File: config.mk
export PLATFORM = asap7
export DESIGN_NAME = mold_feed_arbiter
export DESIGN_NICKNAME = d
export VERILOG_FILES = /design/src/rtl/mold_feed_arbiter.sv
export SDC_FILE = /design/constraint.sdc
export NUM_CORES = 1
export LEC_CHECK = 0
export BUFFER_PORTS_ARGS = -buffer_cell BUFx3_ASAP7_75t_R
export CAP_MARGIN = 25
export CORE_UTILIZATION = 55
export CORNER = WC
export CTS_BUF_LIST = BUFx2_ASAP7_75t_R
export DETAILED_ROUTE_END_ITERATION = 8
export PLACE_DENSITY = 0.88
export SYNTH_ARGS = -nofsm -noshare
export SYNTH_HDL_FRONTEND = slang
export SYNTH_SLANG_ARGS = --single-unit
File: constraint.sdc
# times in ps, capacitances in fF
create_clock -name clkIn -period 1860 [get_ports clkIn]
set_clock_uncertainty 20 [all_clocks]
set_input_delay 372 -clock clkIn [delete_from_list [all_inputs] [get_ports clkIn]]
set_output_delay 372 -clock clkIn [all_outputs]
set_load 1 [all_outputs]
File: src/rtl/mold_feed_arbiter.sv
// A/B MoldUDP64 line arbiter: forwards each sequence range once, in order,
// dropping duplicates and heartbeats and flagging sequence gaps.
module mold_feed_arbiter #(
    parameter int SEQ_W  = 64,
    parameter int CNT_W  = 16,
    parameter int STAT_W = 32
) (
    input  logic              clkIn,
    input  logic              rstIn,
    input  logic              aValidIn,
    input  logic [7:0]        aDataIn,
    input  logic              aLastIn,
    input  logic [SEQ_W-1:0]  aSeqNumIn,
    input  logic [CNT_W-1:0]  aMsgCntIn,
    output logic              aReadyOut,
    input  logic              bValidIn,
    input  logic [7:0]        bDataIn,
    input  logic              bLastIn,
    input  logic [SEQ_W-1:0]  bSeqNumIn,
    input  logic [CNT_W-1:0]  bMsgCntIn,
    output logic              bReadyOut,
    output logic              outValidOut,
    output logic [7:0]        outDataOut,
    output logic              outLastOut,
    input  logic              outReadyIn,
    output logic              gapOut,
    output logic [STAT_W-1:0] gapSizeOut,
    output logic [SEQ_W-1:0]  expSeqNumOut,
    output logic              syncedOut,
    output logic [STAT_W-1:0] dupDropCntOut,
    output logic [STAT_W-1:0] gapCntOut
);
    typedef enum logic [2:0] {IDLE, FWD_A, FWD_B, DROP_A, DROP_B} state_t;

    state_t            state_q, state_d;
    logic              last_grant_b_q, last_grant_b_d;
    logic [SEQ_W-1:0]  exp_q, exp_d;
    logic              synced_q, synced_d;
    logic              gap_q, gap_d;
    logic [STAT_W-1:0] gap_size_q, gap_size_d;
    logic [STAT_W-1:0] dup_cnt_q, dup_cnt_d;
    logic [STAT_W-1:0] gap_cnt_q, gap_cnt_d;

    logic              pick_b;
    logic [SEQ_W-1:0]  win_seq, win_end, gap_diff;
    logic [CNT_W-1:0]  win_cnt;

    function automatic logic [STAT_W-1:0] sat_inc(input logic [STAT_W-1:0] v);
        return (&v) ? v : v + STAT_W'(1);
    endfunction

    // Lower sequence wins; ties go to the feed that did not win last time.
    always_comb begin
        pick_b = bValidIn;
        if (aValidIn && bValidIn) begin
            if (bSeqNumIn < aSeqNumIn)       pick_b = 1'b1;
            else if (bSeqNumIn == aSeqNumIn) pick_b = !last_grant_b_q;
            else                             pick_b = 1'b0;
        end
        win_seq  = pick_b ? bSeqNumIn : aSeqNumIn;
        win_cnt  = pick_b ? bMsgCntIn : aMsgCntIn;
        win_end  = win_seq + SEQ_W'(win_cnt);
        gap_diff = win_seq - exp_q;
    end

    always_comb begin
        state_d        = state_q;
        last_grant_b_d = last_grant_b_q;
        exp_d          = exp_q;
        synced_d       = synced_q;
        gap_d          = 1'b0;
        gap_size_d     = gap_size_q;
        dup_cnt_d      = dup_cnt_q;
        gap_cnt_d      = gap_cnt_q;
        aReadyOut      = 1'b0;
        bReadyOut      = 1'b0;
        outValidOut    = 1'b0;
        outDataOut     = 8'h00;
        outLastOut     = 1'b0;

        case (state_q)
            IDLE: begin
                if (aValidIn || bValidIn) begin
                    last_grant_b_d = pick_b;
                    if (win_cnt == '0 || (synced_q && win_end <= exp_q)) begin
                        state_d   = pick_b ? DROP_B : DROP_A;
                        dup_cnt_d = sat_inc(dup_cnt_q);
                    end else begin
                        state_d  = pick_b ? FWD_B : FWD_A;
                        exp_d    = win_end;
                        synced_d = 1'b1;
                        if (synced_q && win_seq > exp_q) begin
                            gap_d      = 1'b1;
                            gap_size_d = (gap_diff > SEQ_W'({STAT_W{1'b1}})) ?
                                         {STAT_W{1'b1}} : gap_diff[STAT_W-1:0];
                            gap_cnt_d  = sat_inc(gap_cnt_q);
                        end
                    end
                end
            end
            FWD_A: begin
                outValidOut = aValidIn;
                outDataOut  = aDataIn;
                outLastOut  = aLastIn;
                aReadyOut   = outReadyIn;
                if (aValidIn && outReadyIn && aLastIn) state_d = IDLE;
            end
            FWD_B: begin
                outValidOut = bValidIn;
                outDataOut  = bDataIn;
                outLastOut  = bLastIn;
                bReadyOut   = outReadyIn;
                if (bValidIn && outReadyIn && bLastIn) state_d = IDLE;
            end
            DROP_A: begin
                aReadyOut = 1'b1;
                if (aValidIn && aLastIn) state_d = IDLE;
            end
            DROP_B: begin
                bReadyOut = 1'b1;
                if (bValidIn && bLastIn) state_d = IDLE;
            end
            default: state_d = IDLE;
        endcase
    end

    always_ff @(posedge clkIn) begin
        if (rstIn) begin
            state_q        <= IDLE;
            last_grant_b_q <= 1'b1;
            exp_q          <= '0;
            synced_q       <= 1'b0;
            gap_q          <= 1'b0;
            gap_size_q     <= '0;
            dup_cnt_q      <= '0;
            gap_cnt_q      <= '0;
        end else begin
            state_q        <= state_d;
            last_grant_b_q <= last_grant_b_d;
            exp_q          <= exp_d;
            synced_q       <= synced_d;
            gap_q          <= gap_d;
            gap_size_q     <= gap_size_d;
            dup_cnt_q      <= dup_cnt_d;
            gap_cnt_q      <= gap_cnt_d;
        end
    end

    assign gapOut        = gap_q;
    assign gapSizeOut    = gap_size_q;
    assign expSeqNumOut  = exp_q;
    assign syncedOut     = synced_q;
    assign dupDropCntOut = dup_cnt_q;
    assign gapCntOut     = gap_cnt_q;
endmodule

File: asap7_excerpts/config.mk
# Excerpt of asap7/config.mk
# A value set with ?= is a default, which the design's own settings replace.
export DONT_USE_CELLS          = *x1p*_ASAP7* *xp*_ASAP7*
export DONT_USE_CELLS          += SDF* ICG*
export MIN_ROUTING_LAYER       ?= M2
export MIN_CLK_ROUTING_LAYER   ?= M4
export MAX_ROUTING_LAYER       ?= M7
File: asap7_excerpts/tech.lef
# Excerpt of asap7/lef/asap7_tech_1x_201209.lef
LAYER M2
  TYPE ROUTING ;
  DIRECTION HORIZONTAL ;
  WIDTH 0.018 ;
  PITCH 0.045 0.036 ;
END M2
LAYER M3
  TYPE ROUTING ;
  DIRECTION VERTICAL ;
  PITCH 0.036 ;
  WIDTH 0.018 ;
END M3
LAYER M4
  TYPE ROUTING ;
  DIRECTION HORIZONTAL ;
  PITCH 0.048 ;
  WIDTH 0.024 ;
END M4
LAYER M5
  TYPE ROUTING ;
  DIRECTION VERTICAL ;
  PITCH 0.048 ;
  WIDTH 0.024 ;
END M5
LAYER M6
  TYPE ROUTING ;
  DIRECTION HORIZONTAL ;
  PITCH 0.064 ;
  WIDTH 0.032 ;
END M6
LAYER M7
  TYPE ROUTING ;
  DIRECTION VERTICAL ;
  PITCH 0.064 ;
  WIDTH 0.032 ;
  TYPE ROUTING ;
  DIRECTION VERTICAL ;
END M7
# Excerpt of asap7/lef/asap7sc7p5t_28_R_1x_220121a.lef
SITE asap7sc7p5t
  CLASS CORE ;
  SIZE 0.054 BY 0.270 ;
END asap7sc7p5t
File: asap7_excerpts/setRC.tcl
# Excerpt of asap7/setRC.tcl
# Resistance in kohm and capacitance in fF, per um of wire. Final timing uses extracted values instead.
set_layer_rc -layer M2 -resistance 4.62311E-02 -capacitance 1.84542E-01
set_layer_rc -layer M3 -resistance 3.63251E-02 -capacitance 1.53955E-01
set_layer_rc -layer M4 -resistance 2.03083E-02 -capacitance 1.89434E-01
set_layer_rc -layer M5 -resistance 1.93005E-02 -capacitance 1.71593E-01
set_layer_rc -layer M6 -resistance 1.18619E-02 -capacitance 1.76146E-01
set_layer_rc -layer M7 -resistance 1.25311E-02 -capacitance 1.47030E-01
set_wire_rc -signal -resistance 3.23151E-02 -capacitance 1.73323E-01
set_wire_rc -clock -resistance 5.13971E-02 -capacitance 1.44549E-01
File: asap7_excerpts/cells.lib
/* Parts of the Liberty data used for synthesis and timing (excerpt, values as in the source). It
   holds, for a selection of cell families, the type with the most total area after synthesis of the
   first run. It also covers part of the worst setup path after layout of the first run. Some of
   that path's arcs have their delay table, with only the index points near the path's slews and
   loads. Of an arc's conditions, only those that set its delay on the path are kept. Units and
   nominal conditions, the same in each file, are given once. Everything else is left out. */
/* asap7/lib/NLDM/asap7sc7p5t_AO_RVT_SS_nldm_211120.lib.gz */
library (asap7sc7p5t_AO_RVT_SS_nldm_211120) {
  delay_model : table_lookup;
  capacitive_load_unit (1,ff);
  leakage_power_unit : "1pW";
  time_unit : "1ps";
  voltage_unit : "1V";
  nom_temperature : 100;
  nom_voltage : 0.63;
  operating_conditions (PVT_0P63V_100C) {
    process : 1;
    temperature : 100;
    voltage : 0.63;
  }
  lu_table_template (delay_template_7x7_x1) {
    variable_1 : input_net_transition;
    variable_2 : total_output_net_capacitance;
  }
  cell (AO21x1_ASAP7_75t_R) {
    area : 0.08748;
    leakage_power () {
      value : 1595.57;
    }
    pin (Y) {
      direction : output;
      function : "(A1 * A2) + (B)";
      max_capacitance : 46.08;
    }
    pin (A1) {
      direction : input;
      capacitance : 0.514506;
    }
    pin (A2) {
      direction : input;
      capacitance : 0.528252;
    }
    pin (B) {
      direction : input;
      capacitance : 0.529141;
    }
  }
  cell (AOI21x1_ASAP7_75t_R) {
    area : 0.11664;
    pin (Y) {
      direction : output;
      function : "(!A1 * !B) + (!A2 * !B)";
      max_capacitance : 23.04;
      timing () {
        related_pin : "B";
        timing_sense : negative_unate;
        timing_type : combinational;
        when : "(A1 * !A2)";
        cell_rise (delay_template_7x7_x1) {
          index_1 ("40, 80");
          index_2 ("0.72, 1.44");
          values ( \
            "24.5949, 30.3571", \
            "31.1011, 38.696" \
          );
        }
      }
    }
    pin (A1) {
      direction : input;
      capacitance : 1.02945;
    }
    pin (A2) {
      direction : input;
      capacitance : 0.885352;
    }
    pin (B) {
      direction : input;
      capacitance : 1.06635;
    }
  }
}
/* asap7/lib/NLDM/asap7sc7p5t_INVBUF_RVT_SS_nldm_220122.lib.gz */
library (asap7sc7p5t_INVBUF_RVT_SS_nldm_211120) {
  lu_table_template (delay_template_7x7_x1) {
    variable_1 : input_net_transition;
    variable_2 : total_output_net_capacitance;
  }
  cell (BUFx2_ASAP7_75t_R) {
    area : 0.0729;
    pin (Y) {
      direction : output;
      function : "A";
      max_capacitance : 92.16;
      timing () {
        related_pin : "A";
        timing_sense : positive_unate;
        timing_type : combinational;
        cell_fall (delay_template_7x7_x1) {
          index_1 ("10, 20, 40");
          index_2 ("2.88, 5.76");
          values ( \
            "33.9744, 41.8852", \
            "37.607, 45.5072", \
            "44.6455, 52.5143" \
          );
        }
      }
    }
    pin (A) {
      direction : input;
      capacitance : 0.5065;
    }
  }
}
/* asap7/lib/NLDM/asap7sc7p5t_OA_RVT_SS_nldm_211120.lib.gz */
library (asap7sc7p5t_OA_RVT_SS_nldm_211120) {
  lu_table_template (delay_template_7x7_x1) {
    variable_1 : input_net_transition;
    variable_2 : total_output_net_capacitance;
  }
  cell (OA211x2_ASAP7_75t_R) {
    area : 0.11664;
    pin (Y) {
      direction : output;
      function : "(A1 * B * C) + (A2 * B * C)";
      max_capacitance : 92.16;
      timing () {
        related_pin : "C";
        timing_sense : positive_unate;
        timing_type : combinational;
        when : "(A1 * !A2 * B)";
        cell_rise (delay_template_7x7_x1) {
          index_1 ("10, 20");
          index_2 ("1.44, 2.88");
          values ( \
            "40.7108, 47.2193", \
            "42.9382, 49.4566" \
          );
        }
      }
    }
    pin (A1) {
      direction : input;
      capacitance : 0.452518;
    }
    pin (A2) {
      direction : input;
      capacitance : 0.481403;
    }
    pin (B) {
      direction : input;
      capacitance : 0.364942;
    }
    pin (C) {
      direction : input;
      capacitance : 0.375156;
    }
  }
}
/* asap7/lib/NLDM/asap7sc7p5t_SEQ_RVT_SS_nldm_220123.lib */
library (asap7sc7p5t_SEQ_RVT_SS_nldm_220123) {
  cell (DFFHQNx1_ASAP7_75t_R) {
    area : 0.2916;
    leakage_power () {
      value : 3148.24;
    }
    pin (QN) {
      direction : output;
      function : "IQN";
      max_capacitance : 46.08;
    }
    pin (CLK) {
      direction : input;
      capacitance : 0.446638;
    }
    pin (D) {
      direction : input;
      capacitance : 0.524726;
    }
    ff (IQN,IQNN) {
      clocked_on : "CLK";
      next_state : "!D";
    }
  }
}
/* asap7/lib/NLDM/asap7sc7p5t_SIMPLE_RVT_SS_nldm_211120.lib.gz */
library (asap7sc7p5t_SIMPLE_RVT_SS_nldm_211120) {
  lu_table_template (delay_template_7x7_x1) {
    variable_1 : input_net_transition;
    variable_2 : total_output_net_capacitance;
  }
  cell (AND2x2_ASAP7_75t_R) {
    area : 0.08748;
    leakage_power () {
      value : 2258.46;
    }
    pin (Y) {
      direction : output;
      function : "(A * B)";
      max_capacitance : 92.16;
    }
    pin (A) {
      direction : input;
      capacitance : 0.447496;
    }
    pin (B) {
      direction : input;
      capacitance : 0.490388;
    }
  }
  cell (AND4x1_ASAP7_75t_R) {
    area : 0.10206;
    pin (Y) {
      direction : output;
      function : "(A * B * C * D)";
      max_capacitance : 46.08;
      timing () {
        related_pin : "B";
        timing_sense : positive_unate;
        timing_type : combinational;
        cell_rise (delay_template_7x7_x1) {
          index_1 ("10, 20, 40");
          index_2 ("1.44, 2.88, 5.76");
          values ( \
            "48.8892, 59.8913, 79.4636", \
            "51.158, 62.1317, 81.7258", \
            "55.7968, 66.75, 86.3224" \
          );
        }
      }
    }
    pin (A) {
      direction : input;
      capacitance : 0.553061;
    }
    pin (B) {
      direction : input;
      capacitance : 0.510941;
    }
    pin (C) {
      direction : input;
      capacitance : 0.507309;
    }
    pin (D) {
      direction : input;
      capacitance : 0.526481;
    }
  }
  cell (NAND2x1_ASAP7_75t_R) {
    area : 0.08748;
    pin (Y) {
      direction : output;
      function : "(!A) + (!B)";
      max_capacitance : 46.08;
      timing () {
        related_pin : "B";
        timing_sense : negative_unate;
        timing_type : combinational;
        cell_rise (delay_template_7x7_x1) {
          index_1 ("20, 40, 80");
          index_2 ("0.72, 1.44, 2.88");
          values ( \
            "17.548, 22.3197, 31.8669", \
            "23.1055, 29.3877, 39.2225", \
            "30.7731, 39.3122, 52.6255" \
          );
        }
      }
    }
    pin (A) {
      direction : input;
      capacitance : 0.924899;
    }
    pin (B) {
      direction : input;
      capacitance : 0.924444;
    }
  }
  cell (OR4x1_ASAP7_75t_R) {
    area : 0.10206;
    pin (Y) {
      direction : output;
      function : "(A) + (B) + (C) + (D)";
      max_capacitance : 46.08;
      timing () {
        related_pin : "C";
        timing_sense : positive_unate;
        timing_type : combinational;
        cell_fall (delay_template_7x7_x1) {
          index_1 ("10, 20, 40");
          index_2 ("1.44, 2.88");
          values ( \
            "63.1459, 73.2411", \
            "65.0076, 75.1061", \
            "68.4598, 78.5703" \
          );
        }
      }
    }
    pin (A) {
      direction : input;
      capacitance : 0.553988;
    }
    pin (B) {
      direction : input;
      capacitance : 0.50988;
    }
    pin (C) {
      direction : input;
      capacitance : 0.505853;
    }
    pin (D) {
      direction : input;
      capacitance : 0.524946;
    }
  }
  cell (XNOR2x2_ASAP7_75t_R) {
    area : 0.16038;
    leakage_power () {
      value : 3279.96;
    }
    pin (Y) {
      direction : output;
      function : "(A * B) + (!A * !B)";
      max_capacitance : 92.16;
      timing () {
        related_pin : "A";
        timing_sense : negative_unate;
        timing_type : combinational;
        when : "!B";
        cell_fall (delay_template_7x7_x1) {
          index_1 ("20, 40, 80");
          index_2 ("1.44, 2.88");
          values ( \
            "55.9613, 61.532", \
            "62.1239, 67.681", \
            "70.9354, 76.5282" \
          );
        }
      }
    }
    pin (A) {
      direction : input;
      capacitance : 0.902191;
    }
    pin (B) {
      direction : input;
      capacitance : 0.858791;
    }
  }
}
-- The excerpt's cells in the synthesized netlist of the first run
- cells by type (cell ; number ; area of all instances (µm²)):
    DFFHQNx1 ; 166 ; 48.406
    XNOR2x2 ; 220 ; 35.284
    AND2x2 ; 276 ; 24.144
    AO21x1 ; 222 ; 19.421
    OA211x2 ; 152 ; 17.729
    BUFx2 ; 164 ; 11.956
    NAND2x1 ; 123 ; 10.760
    AND4x1 ; 84 ; 8.573
    AOI21x1 ; 44 ; 5.132
    OR4x1 ; 39 ; 3.980
    types not in the excerpt (42) ; 1421 ; 147.171
    all cells ; 2911 ; 332.555

-- Slew, load and delay along the final worst setup path of the first run
Extracted parasitics: loads include the wires, and delays are computed at the effective capacitance, not at the whole load.
- path type: in2reg
- arrival at the input port: 372.0 ps
- arc by arc (cell ; arc ; transitions ; input wire delay (ps) ; slew at the input (ps) ; output load (fF) ; cell delay (ps) ; output arrival (ps)):
    BUFx3 ; A -> Y ; fall -> fall ; 0.0 ; 0.1 ; 3.12 ; 27.0 ; 399.0
    XNOR2x2 ; A -> Y ; fall -> rise ; 0.2 ; 18.2 ; 0.52 ; 43.5 ; 442.8
    OA211x2 ; C -> Y ; rise -> rise ; 0.0 ; 13.3 ; 1.18 ; 40.2 ; 483.1
    AND4x1 ; C -> Y ; rise -> rise ; 0.1 ; 20.4 ; 4.29 ; 72.2 ; 555.4
    AND3x1 ; A -> Y ; rise -> rise ; 2.0 ; 75.0 ; 2.25 ; 62.0 ; 619.4
    AND3x1 ; B -> Y ; rise -> rise ; 0.2 ; 42.9 ; 2.09 ; 53.0 ; 672.6
    OAI21x1 ; B -> Y ; rise -> fall ; 0.3 ; 40.7 ; 1.49 ; 26.0 ; 698.8
    AO32x2 ; A1 -> Y ; fall -> fall ; 0.1 ; 33.4 ; 6.99 ; 77.6 ; 776.5
    BUFx3 ; A -> Y ; fall -> fall ; 1.8 ; 53.0 ; 5.70 ; 49.0 ; 827.3
    BUFx2 ; A -> Y ; fall -> fall ; 1.3 ; 28.6 ; 4.66 ; 45.2 ; 873.7
    NAND2x1 ; B -> Y ; fall -> rise ; 0.8 ; 32.1 ; 2.05 ; 30.7 ; 905.2
    AND4x1 ; B -> Y ; rise -> rise ; 0.1 ; 39.6 ; 2.35 ; 62.5 ; 967.8
    (+3 left out) ; -- ; -- ; -- ; -- ; -- ; -- ; --
    AO21x1 ; A2 -> Y ; fall -> fall ; 1.6 ; 106.7 ; 4.89 ; 72.7 ; 1209.4
    NAND2x1 ; A -> Y ; fall -> rise ; 1.5 ; 60.7 ; 2.27 ; 44.7 ; 1255.6
    XNOR2x2 ; A -> Y ; rise -> fall ; 0.2 ; 52.1 ; 0.70 ; 61.9 ; 1317.7
    OR5x1 ; E -> Y ; fall -> fall ; 0.1 ; 15.3 ; 1.65 ; 81.4 ; 1399.2
    OR4x1 ; C -> Y ; fall -> fall ; 0.3 ; 36.7 ; 1.71 ; 69.7 ; 1469.3
    OR3x1 ; C -> Y ; fall -> fall ; 0.3 ; 33.2 ; 4.27 ; 70.4 ; 1540.0
    AOI21x1 ; B -> Y ; fall -> rise ; 0.5 ; 55.9 ; 0.97 ; 29.4 ; 1569.9
    OA31x2 ; A2 -> Y ; rise -> rise ; 0.0 ; 34.9 ; 5.42 ; 62.1 ; 1632.1
    BUFx3 ; A -> Y ; rise -> rise ; 0.4 ; 49.7 ; 19.62 ; 70.8 ; 1703.3
    XNOR2x2 ; B -> Y ; rise -> fall ; 12.2 ; 113.7 ; 0.94 ; 72.1 ; 1787.6
    OAI22x1 ; B1 -> Y ; fall -> rise ; 0.0 ; 17.6 ; 0.57 ; 19.9 ; 1807.5
    AND2x2 ; B -> Y ; rise -> rise ; 0.0 ; 46.3 ; 0.77 ; 38.0 ; 1845.5
- arrival time: 1845.6 ps
- required time: 1967.2 ps
- slack: 121.7 ps

==> results of run 1 <==
-- power breakdown --
part	switching, uW	internal, uW
Sequential	18.0	105
Clock	37.2	13.0
Combinational	186	209
-- placed cells by master, fill, tap and decap left out, types with 43 or more instances in the layout --
| master | netlist | routed |
|---|---|---|
| AND2x2_ASAP7_75t_R | 276 | 276 |
| AND3x1_ASAP7_75t_R | 173 | 173 |
| AND4x1_ASAP7_75t_R | 84 | 84 |
| AO21x1_ASAP7_75t_R | 222 | 222 |
| AOI21x1_ASAP7_75t_R | 44 | 44 |
| AOI221x1_ASAP7_75t_R | 43 | 43 |
| BUFx2_ASAP7_75t_R | 164 | 185 |
| BUFx3_ASAP7_75t_R | 43 | 373 |
| DFFHQNx1_ASAP7_75t_R | 166 | 166 |
| INVx1_ASAP7_75t_R | 291 | 289 |
| MAJx2_ASAP7_75t_R | 76 | 76 |
| NAND2x1_ASAP7_75t_R | 123 | 123 |
| NOR2x1_ASAP7_75t_R | 46 | 46 |
| OA211x2_ASAP7_75t_R | 152 | 152 |
| OA21x2_ASAP7_75t_R | 81 | 81 |
| OAI21x1_ASAP7_75t_R | 57 | 57 |
| OR2x2_ASAP7_75t_R | 86 | 86 |
| OR3x1_ASAP7_75t_R | 142 | 142 |
| XNOR2x2_ASAP7_75t_R | 220 | 220 |
| XOR2x2_ASAP7_75t_R | 64 | 64 |
-- worst reg2reg max path, stage delays in order, from the launching register on --
cell                  delay (ps)
DFFHQNx1_ASAP7_75t_R         113
AND5x1_ASAP7_75t_R            77
NAND3x1_ASAP7_75t_R           27
OR3x1_ASAP7_75t_R             54
OR4x1_ASAP7_75t_R             74
AO21x1_ASAP7_75t_R            41
OA31x2_ASAP7_75t_R            63
BUFx3_ASAP7_75t_R             63
AOI22x1_ASAP7_75t_R           55
BUFx2_ASAP7_75t_R             55
AO31x2_ASAP7_75t_R            44
AND2x2_ASAP7_75t_R            36
AND3x1_ASAP7_75t_R            40
AOI211x1_ASAP7_75t_R          62
AO21x1_ASAP7_75t_R            74
NAND2x1_ASAP7_75t_R           46
XNOR2x2_ASAP7_75t_R           62
OR5x1_ASAP7_75t_R             82
OR4x1_ASAP7_75t_R             70
OR3x1_ASAP7_75t_R             71
AOI21x1_ASAP7_75t_R           30
OA31x2_ASAP7_75t_R            62
BUFx3_ASAP7_75t_R             71
XNOR2x2_ASAP7_75t_R           84
OAI22x1_ASAP7_75t_R           20
AND2x2_ASAP7_75t_R            38
-- logic make-up after synthesis --
family                     share of synthesized area, %
and+or+nand+nor                                    29.5
adders and majority gates                          3.06
xor gates and xnor gates                           14.0
AOI/OAI and AO/OA                                  29.1
buffers and inverters                              9.82
DFF                                                14.6
-- sequential cells by signal, summed over array words and instances (netlist names) --
signal          count
state_q             3
gapSizeOut         32
last_grant_b_q      1
syncedOut           1
gapOut              1
gapCntOut          32
dupDropCntOut      32
expSeqNumOut       64
-- through the flow --
step           TNS, ps  util [%]
2_1_floorplan        0         -
3_3_place_gp         0      61.3
3_5_place_dp      -143      61.3
4_1_cts              0      62.0
5_1_grt              0      62.0
6_report             0      62.0
-- worst min path at each step --
stage,end,slack [ps],cells past startpoint
detailed placement,dupDropCntOut[31]$_SDFFE_PP0P_,60,1
global placement,dupDropCntOut[31]$_SDFFE_PP0P_,59,1
floorplan,dupDropCntOut[31]$_SDFFE_PP0P_,56,1
finish,dupDropCntOut[31]$_SDFFE_PP0P_,58,1
CTS,dupDropCntOut[31]$_SDFFE_PP0P_,58,1
global route,dupDropCntOut[31]$_SDFFE_PP0P_,62,1
-- final cells by class --
| class | count | area (um2) |
|---|---|---|
| Clock buffer | 17 | 1.24 |
| Clock inverter | 15 | 2.90 |
| Fill cell | 3023 | 226 |
| Inverter | 292 | 12.8 |
| Multi-Input combinational cell | 2218 | 252 |
| Sequential cell | 166 | 48.4 |
| Tap cell | 180 | 5.25 |
| Timing Repair Buffer | 559 | 47.5 |
-- synthesized netlist by cell type, types with 76 or more instances --
library cell            n
INVx1_ASAP7_75t_R     291
AND2x2_ASAP7_75t_R    276
AO21x1_ASAP7_75t_R    222
XNOR2x2_ASAP7_75t_R   220
AND3x1_ASAP7_75t_R    173
DFFHQNx1_ASAP7_75t_R  166
BUFx2_ASAP7_75t_R     164
OA211x2_ASAP7_75t_R   152
OR3x1_ASAP7_75t_R     142
NAND2x1_ASAP7_75t_R   123
OR2x2_ASAP7_75t_R      86
AND4x1_ASAP7_75t_R     84
OA21x2_ASAP7_75t_R     81
MAJx2_ASAP7_75t_R      76
-- per-layer routing --
metal  track usage [%]  wire, um  up-vias
M1                   -         -    11000
M2                36.7      3150    15600
M3                28.3      4150     2960
M4                7.07      1780      317
M5                3.99       360       10
M6                   0         9        0
M7                   0         0        -
==> load_flow_metrics.sql, run 1 <==
INSERT INTO impl_metrics (metric_group, metric, value, unit) VALUES
('status', 'outcome', 'finished, final reports clean', ''),
('setup_path', 'worst-setup-path-type', 'in2reg', ''),
('routing', 'drt-total-wl', '9450', 'um'),
('die', 'die_area', '707', 'um2'),
('setup_path', 'startpoint_type', 'input pin', ''),
('grt', 'grt_pass1_wl', '13900', 'um'),
('placed_design', 'placed_cells', '3415', ''),
('synthesis', 'synth_flop_type', 'DFFHQNx1_ASAP7_75t_R', ''),
('setup_path', 'critical_path_peak_fanout', '24', ''),
('setup_path', 'critPathMaxStageDelay', '81', 'ps'),
('hold_path', 'min-delay-path-class', 'reg2reg', ''),
('sta', 'finalCriticalPeriod', '1738', 'ps'),
('die', 'num_rows', '90', ''),
('die', 'fp.dieH', '26.6', 'um'),
('setup_path', 'critPathTopFamily', 'simple AND/OR/NAND/NOR gates', ''),
('placed_design', 'place_worst_setup_slack', '-8.65', 'ps'),
('power_and_ir_drop', 'p_total', '572', 'uW'),
('grt', 'first_global_vias', '25400', ''),
('die', 'floorplan.initialDensity', '55.8', '%'),
('sta', 'fmax', '575', 'MHz'),
('cells_and_area', 'insertedDiodeCount', '0', ''),
('placed_design', 'gp_routability_congestion', '0.678', ''),
('power_and_ir_drop', 'peakVddDrop', '598', 'uV'),
('die', 'fp.coreArea', '596', 'um2'),
('synthesis', 'synth-async-reset-ratio', '0', '%'),
('setup_path', 'timing.rr.start', 'last_grant_b_q$_SDFFE_PP1P_', ''),
('placed_design', 'port_buffers', '356', ''),
('sta', 'fin_crit_sh', '93.5', '%'),
('clocking', 'cts_root_buf', 'BUFx2_ASAP7_75t_R', ''),
('setup_path', 'worst-r2r-cell-count', '25', ''),
('clocking', 'cts.htree.levels', '4', ''),
('sta', 'worst_max_slew_margin_expressed_relative_to_the_limit', '19.6', '%'),
('sta', 'grt_setup_unrepaired', 'false', ''),
('synthesis', 'netlist.top_cell.by_area', 'DFFHQNx1_ASAP7_75t_R', ''),
('setup_path', 'cp-startpoint', 'bSeqNumIn[42]', ''),
('setup_path', 'timing.critical_path.buf_inv', '4', ''),
('setup_path', 'setup.worst_path.end', 'state_q[1]$_SDFFE_PP0P_', ''),
('cells_and_area', 'drive_above_1_share', '49.1', '%'),
('cells_and_area', 'area.growth.synth_to_final', '11.1', '%'),
('power_and_ir_drop', 'power.density_cell_area', '1550', 'nW/um2'),
('synthesis', 'synth.top_cell.area_share', '14.6', '%'),
('sta', 'tightestPinTransition', '257', 'ps'),
('synthesis', 'synthesis.instances', '2911', ''),
('setup_path', 'critical_path_depth_in_cells', '27', ''),
('cells_and_area', 'finish.cell_count_without_fillers', '3447', ''),
('die', 'io-pin-count', '357', ''),
('cells_and_area', 'final_nets', '3438', ''),
('setup_path', 'critical-path-slowest-cell', 'OR5x1_ASAP7_75t_R', ''),
('sta', 'whs', '58.4', 'ps'),
('routing', 'drtAntennaViolNets', '0', ''),
('sta', 'final_critical_path_setup_slack', '122', 'ps'),
('synthesis', 'library_cells_used_by_synthesis', '52', ''),
('power_and_ir_drop', 'cell_leakage_power', '4.62', 'uW'),
('routing', 'drt-wirelength-per-cell', '2.74', 'um'),
('clocking', 'cts_max_path_buffers', '2', ''),
('cells_and_area', 'postLayoutCellArea', '370', 'um2'),
('routing', 'initial_drt_markers', '824', ''),
('synthesis', 'ys_seq_elements', '166', ''),
('clocking', 'clk_pin_slew', '85', 'ps'),
('synthesis', 'synthTopCellsByArea', 'DFFHQNx1_ASAP7_75t_R (15%), XNOR2x2_ASAP7_75t_R (11%), AND2x2_ASAP7_75t_R (7.3%), AO21x1_ASAP7_75t_R (5.8%), OA211x2_ASAP7_75t_R (5.3%)', ''),
('placed_design', 'dpl_cell_area', '365', 'um2'),
('sta', 'timing_max_transition_violations_final', '0', ''),
('synthesis', 'ys_seq_area_share', '14.6', '%'),
('setup_path', 'critical_path_required', '1967', 'ps'),
('sta', 'setup_viol_count_final', '0', ''),
('clocking', 'clock_sinks', '166', ''),
('routing', 'detail_route.vias_per_cell', '8.68', ''),
('flow_run', 'drv.max_cap_violation_count', '0', ''),
('setup_path', 'end_kind', 'register', ''),
('routing', 'drt_pass1_iterations', '5', ''),
('clocking', 'cts_buffers', '17', '');
No activity file was read; power rests on OpenSTA's default activity.
==> run 2, diff against run 1 <==
--- a/config.mk
+++ b/config.mk
@@ -5,12 +5,12 @@
 export SDC_FILE = /design/constraint.sdc
 export NUM_CORES = 1
 export LEC_CHECK = 0
-export BUFFER_PORTS_ARGS = -buffer_cell BUFx3_ASAP7_75t_R
 export CAP_MARGIN = 25
-export CORE_UTILIZATION = 55
+export CORE_UTILIZATION = 60
 export CORNER = WC
 export CTS_BUF_LIST = BUFx2_ASAP7_75t_R
 export DETAILED_ROUTE_END_ITERATION = 8
+export DONT_BUFFER_PORTS = 1
 export PLACE_DENSITY = 0.88
 export SYNTH_ARGS = -nofsm -noshare
 export SYNTH_HDL_FRONTEND = slang
==> run 2 against run 1 <==
Against the previous run:
- sequential share of layout area rose by 1.5 points
- clock power fell by 1%
- clock-buffer cell count rose by 1
- worst setup slack improved by 7.5 ps
- largest cell class unchanged
- highest routed layer unchanged
==> load_flow_metrics.sql, run 2 (synthesis results as in run 1) <==
INSERT INTO impl_metrics (metric_group, metric, value, unit) VALUES
('status', 'outcome', 'finished, final reports clean', ''),
('setup_path', 'critical_path_required', '1966', 'ps'),
('die', 'io-pin-count', '357', ''),
('cells_and_area', 'postLayoutCellArea', '331', 'um2'),
('grt', 'grt_pass1_wl', '13800', 'um'),
('routing', 'drt-wirelength-per-cell', '3.18', 'um'),
('die', 'num_rows', '86', ''),
('grt', 'first_global_vias', '24400', ''),
('routing', 'initial_drt_markers', '774', ''),
('power_and_ir_drop', 'pwr-share-clk', '9.3', '%'),
('placed_design', 'port_buffers', '0', ''),
('cells_and_area', 'drive_above_1_share', '40.9', '%'),
('cells_and_area', 'multiInputGateArea', '252', 'um2'),
('grt', 'grt_start_max_net_pins', '69', ''),
('sta', 'timing_max_transition_violations_final', '0', ''),
('setup_path', 'end_kind', 'register', ''),
('die', 'fp.coreArea', '545', 'um2'),
('cells_and_area', 'largest_register_ffs', '64', ''),
('clocking', 'cts_root_buf', 'BUFx2_ASAP7_75t_R', ''),
('sta', 'fmax', '578', 'MHz'),
('die', 'fp.dieH', '25.5', 'um'),
('power_and_ir_drop', 'power.density_cell_area', '1620', 'nW/um2'),
('sta', 'finalHoldViolCount', '0', ''),
('placed_design', 'dpl_cell_area', '327', 'um2'),
('clocking', 'cts_hold_buf', '0', ''),
('sta', 'worst_max_slew_margin_expressed_relative_to_the_limit', '8.11', '%'),
('setup_path', 'startpoint_type', 'input pin', ''),
('setup_path', 'critical_path_peak_fanout', '36', ''),
('setup_path', 'arrival', '1837', 'ps'),
('setup_path', 'timing.critical_path.buf_inv', '4', ''),
('cells_and_area', 'seq_area', '48.4', 'um2'),
('clocking', 'post-cts-setup-buffer-count', '0', ''),
('routing', 'drt_pass1_iterations', '4', ''),
('placed_design', 'gp_routability_congestion', '0.690', ''),
('setup_path', 'critPathTopFamily', 'simple AND/OR/NAND/NOR gates', ''),
('hold_path', 'min-delay-path-class', 'reg2reg', ''),
('cells_and_area', 'layout.cells.most_common_list', 'INVx1_ASAP7_75t_R (289), AND2x2_ASAP7_75t_R (276), AO21x1_ASAP7_75t_R (222), XNOR2x2_ASAP7_75t_R (220), AND3x1_ASAP7_75t_R (173)', ''),
('setup_path', 'worst-setup-path-type', 'in2reg', ''),
('flow_run', 'drv.max_cap_violation_count', '0', ''),
('power_and_ir_drop', 'power_frac_comb', '67.7', '%'),
('cells_and_area', 'insertedDiodeCount', '0', ''),
('sta', 'grt_setup_unrepaired', 'false', ''),
('sta', 'fin_crit_sh', '93.1', '%'),
('grt', 'grt_overflow', '0', ''),
('power_and_ir_drop', 'intPower', '301', 'uW'),
('routing', 'num_vias', '28400', ''),
('clocking', 'clk_pin_slew', '78', 'ps'),
('routing', 'drt-total-wl', '9490', 'um'),
('die', 'die_area', '652', 'um2'),
('cells_and_area', 'final_nets', '2986', ''),
('clocking', 'post_cts_resized', '0', ''),
('placed_design', 'dpl.hpwl', '7890', 'um'),
('setup_path', 'critPathMaxStageDelay', '107', 'ps'),
('cells_and_area', 'layout.core_utilization', '60.7', '%'),
('clocking', 'cts_max_path_buffers', '2', ''),
('clocking', 'cts.htree.levels', '4', ''),
('power_and_ir_drop', 'power.switching_fraction', '43.0', '%'),
('clocking', 'cts_buffers', '17', ''),
('die', 'floorplan.initialDensity', '61.0', '%'),
('clocking', 'clock_sinks', '166', ''),
('routing', 'drtAntennaViolNets', '0', ''),
('setup_path', 'critical-path-slowest-cell', 'BUFx3_ASAP7_75t_R', ''),
('routing', 'detail_route.vias_per_cell', '9.52', ''),
('sta', 'setup_viol_count_final', '0', ''),
('cells_and_area', 'area.growth.synth_to_final', '-0.364', '%'),
('sta', 'tightestPinTransition', '294', 'ps'),
('clocking', 'clock_latency_on_the_worst_skew_pair', '160', 'ps'),
('cells_and_area', 'num-fill-cells', '2618', ''),
('grt', 'gr-usage-all-layers', '16.8', '%'),
('cells_and_area', 'final_common_cell', 'INVx1_ASAP7_75t_R', ''),
('routing', 'remaining_drc_errors', '0', ''),
('sta', 'finalCriticalPeriod', '1731', 'ps'),
('die', 'die_width', '25.5', 'um'),
('power_and_ir_drop', 'p_switching', '231', 'uW'),
('clocking', 'tritoncts', 'built', ''),
('power_and_ir_drop', 'peakVddDrop', '683', 'uV'),
('setup_path', 'critical-path-top-cell-by-count', 'AND5x1_ASAP7_75t_R', ''),
('power_and_ir_drop', 'cell_leakage_power', '3.74', 'uW'),
('power_and_ir_drop', 'power.sequential.fraction', '23.0', '%');
## run 2: cell count changes in the layout (fill, tap and decap cells not counted), moves of 2 or more
cell / before / now
INVx6_ASAP7_75t_R: 4 / 1
CKINVDCx5p33_ASAP7_75t_R: 1 / 3
INVx4_ASAP7_75t_R: 0 / 2
CKINVDCx8_ASAP7_75t_R: 1 / 3
BUFx3_ASAP7_75t_R: 373 / 8
BUFx6f_ASAP7_75t_R: 17 / 15
BUFx2_ASAP7_75t_R: 185 / 100
## run 2: final timing paths
check	slack, ps	startpoint	end	depth (start not counted)
worst max register to register	273	last_grant_b_q$_SDFFE_PP1P_	gapCntOut[30]$_SDFFE_PP0P_	25
worst min-delay path	58	dupDropCntOut[31]$_SDFFE_PP0P_	dupDropCntOut[31]$_SDFFE_PP0P_	1
worst min register to register	58	dupDropCntOut[31]$_SDFFE_PP0P_	dupDropCntOut[31]$_SDFFE_PP0P_	1
worst max-delay path	129	bSeqNumIn[0]	gapCntOut[30]$_SDFFE_PP0P_	26
## run 2: area by class of cell
class | instances | share of cell area [%]
multi-input cells | 2218 | 75.9
flip-flops and latches | 166 | 14.6
inverters | 292 | 3.87
clock buffers | 18 | 0.396
repair buffers | 107 | 2.75
well taps | 172 | 1.51
clock inverters | 14 | 0.959
## run 2: per-layer routing
metal / global-route usage [%] / up-vias / routed length (um)
M3: 31.1 / 3095 / 4110
M6: 0.0483 / 0 / 10
M1: - / 10100 / -
M2: 37.0 / 14800 / 2900
M7: 0 / - / 0
M4: 9.48 / 388 / 1970
M5: 5.11 / 16 / 490
## run 2: metrics by stage
step	instances	TNS (ps)	setup slack (ps)	hold WS, ps	power [uW]
floorplan	2911	0	3.30	56.4	448
global placement	2955	0	7.75	58.2	477
detailed placement	2955	-7.57	-7.43	58.8	482
CTS	2987	0	157	56.5	529
global route	2987	0	125	59.9	550
finish	2987	0	129	57.8	536
## run 2: power by group through the flow
stage | Sequential [uW] | Combinational (uW) | Clock [uW]
detailed placement | 126 | 356 | 0
global placement | 126 | 352 | 0
finish | 123 | 363 | 49.6
floorplan | 120 | 328 | 0
CTS | 123 | 357 | 49.7
global route | 124 | 373 | 52.7
